==> config.mk <==
export PLATFORM = ihp-sg13g2
export DESIGN_NAME = uart_num_asc
export DESIGN_NICKNAME = d
export VERILOG_FILES = /design/src/rtl/uart_defs.sv /design/src/rtl/hex_to_asc.sv /design/src/rtl/uart_num_asc.sv
export SDC_FILE = /design/constraint.sdc
export NUM_CORES = 1
export LEC_CHECK = 0
export BUFFER_PORTS_ARGS = -buffer_cell sg13g2_buf_2
export CAP_MARGIN = 20
export CORE_MARGIN = 20
export CORE_UTILIZATION = 26
export DETAILED_ROUTE_END_ITERATION = 8
export GPL_ROUTABILITY_DRIVEN = 0
export PLACE_DENSITY = 0.5
export SLEW_MARGIN = 20
export SYNTH_ARGS = -nofsm -noshare
export SYNTH_HDL_FRONTEND = slang
export SYNTH_SLANG_ARGS = --single-unit
==> constraint.sdc <==
create_clock -name clk -period 1.52 [get_ports clk]
set_clock_uncertainty 0.05 [all_clocks]
set_input_delay 0.076 -clock clk [delete_from_list [all_inputs] [get_ports clk]]
set_output_delay 0.076 -clock clk [all_outputs]
set_load 0.01 [all_outputs]
==> src/rtl/uart_defs.sv <==
// Shared UART hex-ASCII definitions: character constants, frame length and the
// transmit state encoding used by uart_num_asc.
package uart_defs;

    localparam logic [7:0] ASC_0  = 8'h30;
    localparam logic [7:0] ASC_UA = 8'h41;
    localparam logic [7:0] ASC_LA = 8'h61;
    localparam logic [7:0] ASC_CR = 8'h0D;
    localparam logic [7:0] ASC_LF = 8'h0A;

    localparam int FRAME_CHARS = 24;

    typedef enum logic [1:0] {
        IDLE = 2'd0,
        SEND = 2'd1,
        GAP  = 2'd2,
        DONE = 2'd3
    } state_t;

endpackage

==> src/rtl/hex_to_asc.sv <==
// Combinational nibble-to-ASCII converter; letters are upper or lower case
// depending on i_lowerCase.
module hex_to_asc
    import uart_defs::*;
(
    input  logic [3:0] i_nibble,
    input  logic       i_lowerCase,
    output logic [7:0] o_asc
);

    logic [7:0] w_nibbleExt;

    assign w_nibbleExt = {4'h0, i_nibble};

    always_comb begin
        if (i_nibble < 4'd10) begin
            o_asc = ASC_0 + w_nibbleExt;
        end else if (i_lowerCase) begin
            o_asc = ASC_LA + w_nibbleExt - 8'd10;
        end else begin
            o_asc = ASC_UA + w_nibbleExt - 8'd10;
        end
    end

endmodule

==> src/rtl/uart_num_asc.sv <==
// Serialises latched x/y/z words as 24 ASCII hex characters over a valid/ready
// byte interface. Define UART_NUM_ASC_CRLF_EN to append CR LF to every frame.
module uart_num_asc
    import uart_defs::*;
#(
    parameter bit LOWER_CASE = 1'b0,
    parameter int GAP_CYCLES = 0
)
(
    input  logic        clk,
    input  logic        rst,
    input  logic        start,
    input  logic        clr,
    input  logic [31:0] xdatain,
    input  logic [31:0] ydatain,
    input  logic [31:0] zdatain,
    input  logic        tx_ready,
    output logic        tx_valid,
    output logic [7:0]  asc,
    output logic        busy,
    output logic        done
);

`ifdef UART_NUM_ASC_CRLF_EN
    localparam int TOTAL_CHARS = FRAME_CHARS + 2;
`else
    localparam int TOTAL_CHARS = FRAME_CHARS;
`endif
    localparam logic [4:0] LAST_IDX = 5'(TOTAL_CHARS - 1);
    localparam int GAP_W = (GAP_CYCLES > 1) ? $clog2(GAP_CYCLES) : 1;
    localparam logic [GAP_W-1:0] GAP_LOAD = GAP_W'((GAP_CYCLES > 0) ? GAP_CYCLES - 1 : 0);

    state_t           r_state;
    state_t           w_nextState;
    logic             r_startPrev;
    logic [95:0]      r_shift;
    logic [4:0]       r_count;
    logic [GAP_W-1:0] r_gapCnt;
    logic             w_launch;
    logic             w_xfer;
    logic             w_last;
    logic [7:0]       w_hexAsc;
    logic [7:0]       w_charAsc;

    hex_to_asc u_hexToAsc (
        .i_nibble    (r_shift[95:92]),
        .i_lowerCase (LOWER_CASE),
        .o_asc       (w_hexAsc)
    );

    // Launch only on a fresh rising edge of start while idle; edges during a frame are ignored.
    assign w_launch = start & ~r_startPrev & (r_state == IDLE);
    assign w_xfer   = (r_state == SEND) & tx_ready;
    assign w_last   = (r_count == LAST_IDX);

`ifdef UART_NUM_ASC_CRLF_EN
    always_comb begin
        w_charAsc = w_hexAsc;
        if (r_count == 5'(FRAME_CHARS)) begin
            w_charAsc = ASC_CR;
        end else if (r_count == 5'(FRAME_CHARS + 1)) begin
            w_charAsc = ASC_LF;
        end
    end
`else
    assign w_charAsc = w_hexAsc;
`endif

    assign tx_valid = (r_state == SEND);
    assign asc      = tx_valid ? w_charAsc : 8'h00;
    assign busy     = (r_state != IDLE);
    assign done     = (r_state == DONE);

    always_ff @(posedge clk) begin
        if (rst) begin
            r_state <= IDLE;
        end else begin
            r_state <= w_nextState;
        end
    end

    // clr overrides every transition, including a launch in the same cycle.
    always_comb begin
        w_nextState = r_state;
        if (clr) begin
            w_nextState = IDLE;
        end else begin
            unique case (r_state)
                IDLE: begin
                    if (w_launch) begin
                        w_nextState = SEND;
                    end
                end
                SEND: begin
                    if (w_xfer) begin
                        if (w_last) begin
                            w_nextState = DONE;
                        end else if (GAP_CYCLES > 0) begin
                            w_nextState = GAP;
                        end else begin
                            w_nextState = SEND;
                        end
                    end
                end
                GAP: begin
                    if (r_gapCnt == '0) begin
                        w_nextState = SEND;
                    end
                end
                DONE: begin
                    w_nextState = IDLE;
                end
                default: begin
                    w_nextState = IDLE;
                end
            endcase
        end
    end

    // The shift register is latched at launch, so later input changes cannot disturb the frame.
    always_ff @(posedge clk) begin
        if (rst) begin
            r_startPrev <= 1'b0;
            r_shift     <= '0;
            r_count     <= '0;
            r_gapCnt    <= '0;
        end else begin
            r_startPrev <= start;
            if (clr) begin
                r_count  <= '0;
                r_gapCnt <= '0;
            end else if (w_launch) begin
                r_shift <= {xdatain, ydatain, zdatain};
                r_count <= '0;
            end else if (w_xfer) begin
                r_shift  <= {r_shift[91:0], 4'h0};
                r_count  <= r_count + 5'd1;
                r_gapCnt <= GAP_LOAD;
            end else if ((r_state == GAP) && (r_gapCnt != '0)) begin
                r_gapCnt <= r_gapCnt - 1'b1;
            end
        end
    end

endmodule
==> flow_metrics.env, run 1 <==
export IMPL_outcome="finished, violations left"
export IMPL_failed_checks="fanout limit"
export IMPL_post_drt_via_cell_ratio=5.87
export IMPL_compound_gate_fraction_of_synth_area_pct=15.1
export IMPL_core_occupancy_in_the_finished_layout_pct=33.1
export IMPL_maxSlewViolCount=0
export IMPL_ys_dominant_reg_cell="dfrbpq_1"
export IMPL_synth_top_cells_by_area="dfrbpq_1 (42%), and3_1 (9.3%), o21ai_1 (7.6%)"
export IMPL_h_tree_depth=4
export IMPL_cellLeakagePower_uw=1.97
export IMPL_grt_pass1_vias=6749
export IMPL_insertedDiodeCount=0
export IMPL_rsz0062_at_grt="no"
export IMPL_drt_wirelength_per_cell_microns=28.0
export IMPL_post_syn_instances=783
export IMPL_num_vias=6402
export IMPL_endpoints_failing_hold=0
export IMPL_drt_pass1_iterations=4
export IMPL_floorplan_die_area_sq_um=65800
export IMPL_vdd_ir_drop_max_v=0.00575
export IMPL_number_of_buffers_added_for_setup_after_cts=0
export IMPL_avgSynthCellArea_sq_um=15.6
export IMPL_tritoncts="built"
export IMPL_cp_data_arrival_time_ns=1.57
export IMPL_grt_max_degree=17
export IMPL_yosysWarningCount=1
export IMPL_finalSetupTns_ns=0
export IMPL_finalInstanceArea_sq_um=15100
export IMPL_global_route_usage_total_pct=6.18
export IMPL_setup_violations=0
export IMPL_type_of_the_setup_path_with_the_least_slack="primary input to flop"
export IMPL_synth_simple_gate_area_share_pct=30.4
export IMPL_synth_yosys_seq_area_share_pct=42.2
export IMPL_detailed_placer_s_ending_hpwl_mm=24.3
export IMPL_count_of_unresolved_drc_violations_after_routing=0
export IMPL_pwr_density_cell_nw_per_um2=488
export IMPL_worst_path_most_repeated_cell="dlygate4sd3_1"
export IMPL_grt_first_pass_wirelength_mm=46.3
export IMPL_final_antenna_net_count=0
export IMPL_cts_root_to_sink_buffers=2
export IMPL_hold_path_class="primary input to flop"
export IMPL_required_ns=1.65
export IMPL_design_core_area_sq_um=45700
export IMPL_critical_path_startpoint_type="primary input"
export IMPL_worstPathMaxFanout=8
export IMPL_xor_xnor_share_of_the_synthesized_area_pct=0.715
export IMPL_overflow=0
export IMPL_ff2ff_setup_slack_ns=0.09
export IMPL_nWellTaps=0
export IMPL_boundaryPins=112
export IMPL_cpPeakStageDelay_ns=0.38
export IMPL_final_min_period_over_clock_period_pct=94.6
export IMPL_finalWirelength_mm=30.6
export IMPL_finish_net_count=1187
export IMPL_antenna_found_initial=0
export IMPL_cts_made_buffers=17
export IMPL_ctsRootBufferMaster="buf_8"
export IMPL_maxCapViolations=0
export IMPL_drt_first_iter_violations=273
export IMPL_finalWorstPathRequiredPeriod_ns=1.44
export IMPL_yosysUniqueCellTypes=32
export IMPL_synth_top_area_share_pct=42.2
export IMPL_timing_critical_path_cells="dlygate4sd3_1 -> buf_2 -> nor2b_2 -> a21oi_2 -> buf_4 -> buf_1 -> o21ai_1 -> a21oi_1 -> dlygate4sd3_1"
export IMPL_die_width_microns=256
export IMPL_number_of_max_fanout_violations_in_the_final_report=1
export IMPL_core_rowCount=56
export IMPL_drive_above_1_share_pct=18.1
export IMPL_path_clk_slew_ns=0.03
export IMPL_buffer_ports_inserted=110
export IMPL_netlist_top_cell_by_area="dfrbpq_1"
export IMPL_synth_comb_area_leader="simple AND/OR/NAND/NOR gates"
export IMPL_multiplexer_area_fraction_after_synthesis_pct=0
export IMPL_yosys_register_bits=105
export IMPL_fmaxAchievable_ghz=0.695
export IMPL_cts_num_sinks=105
export IMPL_start_util_pct=26.6
export IMPL_insertion_delay_ns=0.30
export IMPL_flow_area_growth_from_synthesis_pct=24.2
export IMPL_post_dp_cell_area_sq_um=14100
export IMPL_timing_max_slew_rel_slack_pct=88.7
export IMPL_netlist_area_before_placement_sq_um=12200
export IMPL_fp_dieH_microns=256
export IMPL_critical_path_endpoint_type="flop"
export IMPL_worstMarginPinSlew_ns=0.282
export IMPL_cp_slowest_cell="dlygate4sd3_1"
[worst max-delay path: cells and delay by family]
family / cells / cell delay [ns]
compound gates: 3 / 0.28
buf+inv: 5 / 1.06
simple gates: 1 / 0.16
[routing by layer]
metal	track usage, %	routed length (microns)	up-vias	part of all wire (%)
Metal2	15.1	16400	2904	54
Metal1	-	-	3407	-
Metal5	0	0	-	0
Metal4	0	446	0	1.5
Metal3	10.1	13700	91	45
[synth_stat cells (2+ instances only)]
cell,count
nor2b_1,3
inv_1,51
buf_8,11
and3_1,89
o21ai_1,102
buf_1,24
nor3_1,50
nand4_1,46
dfrbpq_1,105
nor2_1,13
buf_2,47
nand2b_1,3
a21o_1,2
nor4_1,16
xnor2_1,2
nor4_2,30
xor2_1,4
a21oi_1,96
and2_1,4
and4_1,4
nand3_1,50
nand2_1,5
buf_4,17
[worst paths after layout]
check | start | to | cells after the start
hold / removal | xdatain[21] | r_shift[85] | 4
hold reg to reg | r_shift[33] | r_shift[33] | 2
setup / recovery | start | r_shift[0] | 9
setup reg to reg | r_startPrev | r_shift[3] | 7
[report_power, final]
group | total, uW | switching [uW] | internal, uW
Combinational | 927 | 543 | 384
Clock | 2440 | 848 | 1590
Sequential | 4010 | 46.1 | 3960
Total | 7380 | 1440 | 5940
[state kept, by name, indices dropped and copies added, names as in the netlist]
name,flops
r_startPrev,1
r_state,2
r_shift,96
r_count,5
r_gapCnt,1
[cell type report]
class | instances | area, sq um
clock inverter | 7 | 38.1
tie | 106 | 769
sequential | 105 | 5150
inverter | 52 | 288
clock buffer | 17 | 749
timing repair buffer | 279 | 2500
multi-input combinational | 525 | 5640
fill | 3088 | 30600
[cell usage in the layout (no fill, tap or decap), types with 16 or more instances in the layout]
cell | synthesis | routed
inv_1 | 51 | 58
nand4_1 | 46 | 46
o21ai_1 | 102 | 102
buf_2 | 47 | 131
tiehi | 1 | 105
nor4_1 | 16 | 16
and3_1 | 89 | 89
nor3_1 | 50 | 50
nor4_2 | 30 | 30
buf_1 | 24 | 125
a21oi_1 | 96 | 96
dfrbpq_1 | 105 | 104
nand3_1 | 50 | 50
buf_16 | 0 | 16
[kinds of logic (layout without fill, tap and decap cells)]
kind of cell	after synthesis	in the layout
and+or+nand+nor	318	318
AOI/OAI and AO/OA	201	201
buffers and inverters	151	355
DFF	105	105
xor gates and xnor gates	6	6
other	2	106
[repair_timing]
| action | CTS | global route |
|---|---|---|
| gates resized for setup | 0 | 7 |
| endpoints found under the hold margin | 12 | 0 |
| hold buffers | 12 | 0 |
| setup endpoints to repair | 0 | 4 |
[through the flow]
stage / power (uW) / hold slack [ns] / setup slack [ns] / cells
3_3_place_gp: 4950 / 0.199 / 0.200 / 1054
6_report: 7380 / 0.0416 / 0.0815 / 1091
2_1_floorplan: 4660 / 0.116 / 0.499 / 887
5_1_grt: 7650 / 0.0219 / 0.00610 / 1091
3_5_place_dp: 4950 / 0.200 / 0.138 / 1055
4_1_cts: 7440 / 0.0171 / 0.00627 / 1091
(Power assumes the default switching activity.)
==> inputs of run 2 (changes only) <==
- CORE_UTILIZATION: 26 -> 63
- PLACE_DENSITY: 0.5 -> 0.95
==> run 2 against run 1 <==
- the flow still finishes with violations (fanout limit)
- die area shrank 51%
- register-to-register slack got worse by 0.05 ns
- sequential cell count is the same
- power fell by 0.24%
- sequential share of layout area grew 0.32 points
- first-iteration DRC count is 110% higher
- worst hold slack worse by 0.020 ns
- non-clock buffer count down 4
- core utilization increased by 46 points
- critical path type unchanged
- highest routed layer is now Metal5
==> flow_metrics.env, run 2 (same netlist as run 1, synthesis figures left out) <==
export IMPL_num_vias=7017
export IMPL_finalSetupTns_ns=0
export IMPL_hp_start="rst"
export IMPL_mostFrequentLayoutCells="buf_2 (132), buf_1 (131), dfrbpq_1 (105), tiehi (105), o21ai_1 (102)"
export IMPL_boundaryPins=112
export IMPL_pwr_share_comb_pct=12.6
export IMPL_grt_pass1_vias=6939
export IMPL_hold_path_class="primary input to flop"
export IMPL_finish_net_count=1183
export IMPL_critical_path_startpoint_type="primary input"
export IMPL_pwr_density_cell_nw_per_um2=491
export IMPL_insertion_delay_ns=0.30
export IMPL_internal_power_uw=5920
export IMPL_drive_above_1_share_pct=17.4
export IMPL_global_route_usage_total_pct=12.4
export IMPL_drt_pass1_iterations=7
export IMPL_worstMarginPinSlew_ns=0.302
export IMPL_flip_flop_count_of_the_largest_register_after_layout=96
export IMPL_h_tree_depth=4
export IMPL_failed_checks="fanout limit"
export IMPL_floorplan_die_area_sq_um=32100
export IMPL_ctsRootBufferMaster="buf_8"
export IMPL_finalWirelength_mm=29.5
export IMPL_path_clk_slew_ns=0.03
export IMPL_grt_first_pass_wirelength_mm=45.7
export IMPL_post_drt_via_cell_ratio=6.46
export IMPL_grt_max_degree=17
export IMPL_die_width_microns=179
export IMPL_critical_path_endpoint_type="flop"
export IMPL_timing_critical_path_cells="dlygate4sd3_1 -> buf_2 -> nor2b_2 -> a21o_1 -> buf_1 -> buf_1 -> nand4_1 -> and3_1"
export IMPL_number_of_max_fanout_violations_in_the_final_report=1
export IMPL_cts_num_sinks=105
export IMPL_start_util_pct=64.5
export IMPL_final_common_cell="buf_2"
export IMPL_finalWorstPathRequiredPeriod_ns=1.48
export IMPL_worst_path_most_repeated_cell="buf_1"
export IMPL_cp_slowest_cell="dlygate4sd3_1"
export IMPL_endpoints_failing_hold=0
export IMPL_setup_violations=0
export IMPL_flow_area_growth_from_synthesis_pct=23.0
export IMPL_largest_regs="r_shift x96, r_count x5, r_state x2"
export IMPL_tritoncts="built"
export IMPL_finalHoldWorstSlack_ns=0.0218
export IMPL_insertedDiodeCount=0
export IMPL_count_of_unresolved_drc_violations_after_routing=0
export IMPL_share_seq_of_total_power_pct=54.6
export IMPL_antenna_found_initial=0
export IMPL_cpPeakStageDelay_ns=0.37
export IMPL_final_antenna_net_count=0
export IMPL_nWellTaps=0
export IMPL_ff2ff_setup_slack_ns=0.04
export IMPL_power_net_switching_uw=1440
export IMPL_timing_rr_start="r_state[0]"
export IMPL_fp_dieH_microns=179
export IMPL_timing_max_slew_rel_slack_pct=88.0
export IMPL_top_register="r_shift"
export IMPL_core_rowCount=36
export IMPL_total_power_uw=7360
export IMPL_post_dp_cell_area_sq_um=14000
export IMPL_cts_root_to_sink_buffers=2
export IMPL_cts_made_buffers=17
export IMPL_fmaxAchievable_ghz=0.675
export IMPL_maxSlewViolCount=0
export IMPL_hold_end="r_state[0]"
export IMPL_buffer_ports_inserted=110
export IMPL_required_ns=1.66
export IMPL_cellLeakagePower_uw=0.344
export IMPL_r2r_worst_path_cells=8
export IMPL_cp_data_arrival_time_ns=1.62
export IMPL_type_of_the_setup_path_with_the_least_slack="primary input to flop"
export IMPL_detailed_placer_s_ending_hpwl_mm=21.4
export IMPL_drt_wirelength_per_cell_microns=27.1
export IMPL_reg2reg_to="r_shift[91]"
export IMPL_overflow=0
export IMPL_finalInstanceArea_sq_um=15000
export IMPL_final_min_period_over_clock_period_pct=97.4
export IMPL_vdd_ir_drop_max_v=0.0112
export IMPL_switching_share_pct=19.5
export IMPL_clkPwrFrac_pct=32.8
export IMPL_worstPathMaxFanout=8
export IMPL_maxCapViolations=0
export IMPL_drt_first_iter_violations=585
export IMPL_design_core_area_sq_um=18900
export IMPL_outcome="finished, violations left"
export IMPL_whs_path_depth=3
[run 2: cell type report]
class                   instances  area, sq um
multi-input cells             525         5630
flip-flops and latches        105         5140
fillers                       763         3900
repair buffers                275         2360
tie cells                     106          769
clock buffers                  17          749
inverters                      52          285
clock inverters                 7         38.1
[run 2: metal layers]
layer   GRT usage, %  vias to the layer above  wire length [microns]
Metal5             0                        -                     20
Metal4         0.872                        2                   2460
Metal3          17.5                      426                  11900
Metal2          33.2                     3183                  15100
Metal1             -                     3406                      -
[run 2: power groups by stage]
stage	Clock, uW	Sequential, uW	Combinational, uW
6_report	2410	4020	928
5_1_grt	2530	4030	1010
4_1_cts	2410	4020	888
3_5_place_dp	0	4050	858
3_3_place_gp	0	4040	825
2_1_floorplan	0	4030	629
[run 2: metrics by stage]
step | util [%] | worst slack, ns | std cells
finish | 79.3 | 0.0392 | 1087
global route | 79.3 | -0.0104 | 1087
global placement | 74.2 | 0.209 | 1048
detailed placement | 74.2 | 0.175 | 1048
CTS | 79.0 | 0.0443 | 1079
floorplan | - | 0.499 | 887
[run 2: how the worst max path moves through the flow]
stage	start	endpoint	slack, ns	cells past startpoint
final	start	r_shift[85]	0.04	8
after global routing	r_state[0]	r_shift[67]	-0.01	7
after CTS	start	r_shift[12]	0.04	8
after detailed placement	start	r_shift[30]	0.18	7
after global placement	start	r_shift[30]	0.21	7
after floorplan	r_state[1]	r_shift[10]	0.50	7
[run 2: critical path: cells and delay by family]
family          cells  cell delay [ns]
compound gates      1             0.22
simple gates        3             0.44
buf+inv             4             0.88
[run 2: timing repair]
item                                    4_1_cts  5_1_grt
endpoints found under the setup margin        0       22
setup buffers                                 0        8
gates resized for setup                       0        5
hold buffers                                  7        0
hold endpoints to repair                      9        0
==> inputs of run 3 (changes only) <==
- CORE_UTILIZATION: 63 -> 64
- CTS_BUF_LIST: not set -> sg13g2_buf_4 sg13g2_buf_8
==> run 3 against run 2 <==
- the run still ends with fanout limit unresolved
- first-iteration DRC count increased by 4.1%
- clock-buffer cell count unchanged
- global-route usage about the same
- critical path depth increased by 1
- routed wire length decreased by 0.61%
- register-to-register slack improved by 0.06 ns
==> flow_metrics.env, run 3 (same netlist as run 1, synthesis figures left out) <==
export IMPL_outcome="finished, violations left"
export IMPL_failed_checks="fanout limit"
export IMPL_fmaxAchievable_ghz=0.691
export IMPL_finalWirelength_mm=29.3
export IMPL_antenna_found_initial=0
export IMPL_maxCapViolations=0
export IMPL_largest_regs="r_shift x96, r_count x5, r_state x2"
export IMPL_drt_pass1_iterations=4
export IMPL_final_min_period_over_clock_period_pct=95.2
export IMPL_maxSlewViolCount=0
export IMPL_cellLeakagePower_uw=0.317
export IMPL_cts_num_sinks=105
export IMPL_ctsRootBufferMaster="buf_4"
export IMPL_cp_data_arrival_time_ns=1.61
export IMPL_finish_net_count=1180
export IMPL_type_of_the_setup_path_with_the_least_slack="primary input to flop"
export IMPL_pwr_density_cell_nw_per_um2=440
export IMPL_post_drt_via_cell_ratio=6.55
export IMPL_cts_root_to_sink_buffers=2
export IMPL_path_clk_slew_ns=0.04
export IMPL_boundaryPins=112
export IMPL_tritoncts="built"
export IMPL_floorplan_die_area_sq_um=31700
export IMPL_die_width_microns=178
export IMPL_num_vias=7102
export IMPL_number_of_buffers_added_for_setup_after_cts=0
export IMPL_top_register="r_shift"
export IMPL_flow_area_growth_from_synthesis_pct=20.6
export IMPL_hold_path_class="primary input to flop"
export IMPL_finalInstanceArea_sq_um=14700
export IMPL_number_of_max_fanout_violations_in_the_final_report=1
export IMPL_insertion_delay_ns=0.34
export IMPL_detailed_placer_s_ending_hpwl_mm=21.4
export IMPL_vdd_ir_drop_max_v=0.00628
export IMPL_h_tree_depth=4
export IMPL_worstMarginPinSlew_ns=0.276
export IMPL_design_core_area_sq_um=18200
export IMPL_count_of_unresolved_drc_violations_after_routing=0
export IMPL_mostFrequentLayoutCells="buf_2 (127), buf_1 (123), dfrbpq_1 (105), tiehi (105), o21ai_1 (102)"
export IMPL_preCtsSetupSlack_ns=0.117
export IMPL_cts_made_buffers=17
export IMPL_flip_flop_count_of_the_largest_register_after_layout=96
export IMPL_nWellTaps=0
export IMPL_grt_first_pass_wirelength_mm=45.4
export IMPL_required_ns=1.68
export IMPL_endpoints_failing_hold=0
export IMPL_grt_max_degree=17
export IMPL_post_dp_cell_area_sq_um=14000
export IMPL_start_util_pct=66.8
export IMPL_buffer_ports_inserted=110
export IMPL_overflow=0
export IMPL_drt_wirelength_per_cell_microns=27.1
export IMPL_grt_pass1_vias=6775
export IMPL_insertedDiodeCount=0
export IMPL_worstPathMaxFanout=8
export IMPL_fp_dieH_microns=178
export IMPL_final_antenna_net_count=0
export IMPL_timing_max_slew_rel_slack_pct=89.0
export IMPL_rsz0062_at_grt="yes"
export IMPL_critical_path_endpoint_type="flop"
export IMPL_core_rowCount=35
export IMPL_finalWorstPathRequiredPeriod_ns=1.45
export IMPL_final_common_cell="buf_2"
export IMPL_setup_violations=0
export IMPL_critical_path_startpoint_type="primary input"
export IMPL_drive_above_1_share_pct=17.2
export IMPL_drt_first_iter_violations=609
export IMPL_global_route_usage_total_pct=12.4
export IMPL_worst_slack_ns=0.0729
-- run 3: cell types whose count changed in the layout (fill, tap and decap cells not counted) --
| cell | delta |
|---|---|
| nand2b_1 | -1 |
| buf_4 | +1 |
| dlygate4sd3_1 | +9 |
| buf_2 | -5 |
| nand2b_2 | +1 |
| buf_8 | +16 |
| buf_16 | -16 |
| buf_1 | -8 |
-- run 3: path summary, 6_finish.rpt --
path,startpoint,to,slack [ns],cells after the start
worst min-delay path,xdatain[14],r_shift[78],0.01,4
worst min register to register,r_shift[18],r_shift[18],0.24,2
worst max-delay path,start,r_shift[90],0.07,9
worst max register to register,r_state[0],r_shift[4],0.10,7
-- run 3: through the flow --
step | hold WS, ns | power, uW | setup TNS, ns | util (%) | instances
after detailed placement | 0.213 | 4910 | 0 | 76.8 | 1044
final | 0.0134 | 6460 | 0 | 80.6 | 1084
after CTS | 0.000247 | 6420 | 0 | 80.6 | 1084
after global placement | 0.212 | 4870 | 0 | 76.8 | 1044
after global routing | 0.00000769 | 6650 | -0.00321 | 80.6 | 1084
after floorplan | 0.116 | 4660 | 0 | - | 887
-- run 3: cell type report --
class,instances,area (sq um)
inverter,52,285
clock buffer,17,392
clock inverter,7,38.1
multi-input combinational,525,5640
tie,106,769
fill,701,3530
sequential,105,5140
timing repair buffer,272,2430
-- run 3: power by group --
| group | internal [uW] | total, uW | switching [uW] |
|---|---|---|---|
| Sequential | 3950 | 4010 | 54.2 |
| Clock | 809 | 1520 | 707 |
| Combinational | 377 | 938 | 560 |
| Total | 5140 | 6460 | 1320 |
-- run 3: worst max-delay path: stages --
cell	delay (ns)
dlygate4sd3_1	0.35
buf_2	0.10
nor2b_2	0.21
buf_2	0.18
buf_1	0.14
buf_1	0.17
a21oi_1	0.13
nor4_2	0.16
nor3_1	0.10
-- run 3: timing repair --
| item | in CTS | in global routing |
|---|---|---|
| setup endpoints to repair | 0 | 6 |
| endpoints found under the hold margin | 22 | 0 |
| hold buffers | 16 | 0 |
| resized for setup | 0 | 3 |
-- run 3: routing by layer --
| layer | GRT usage (%) | vias to the layer above | wire length (microns) |
|---|---|---|---|
| Metal2 | 33.3 | 3225 | 14800 |
| Metal5 | 0 | - | 34 |
| Metal1 | - | 3397 | - |
| Metal4 | 0.835 | 4 | 2580 |
| Metal3 | 17.4 | 476 | 12000 |
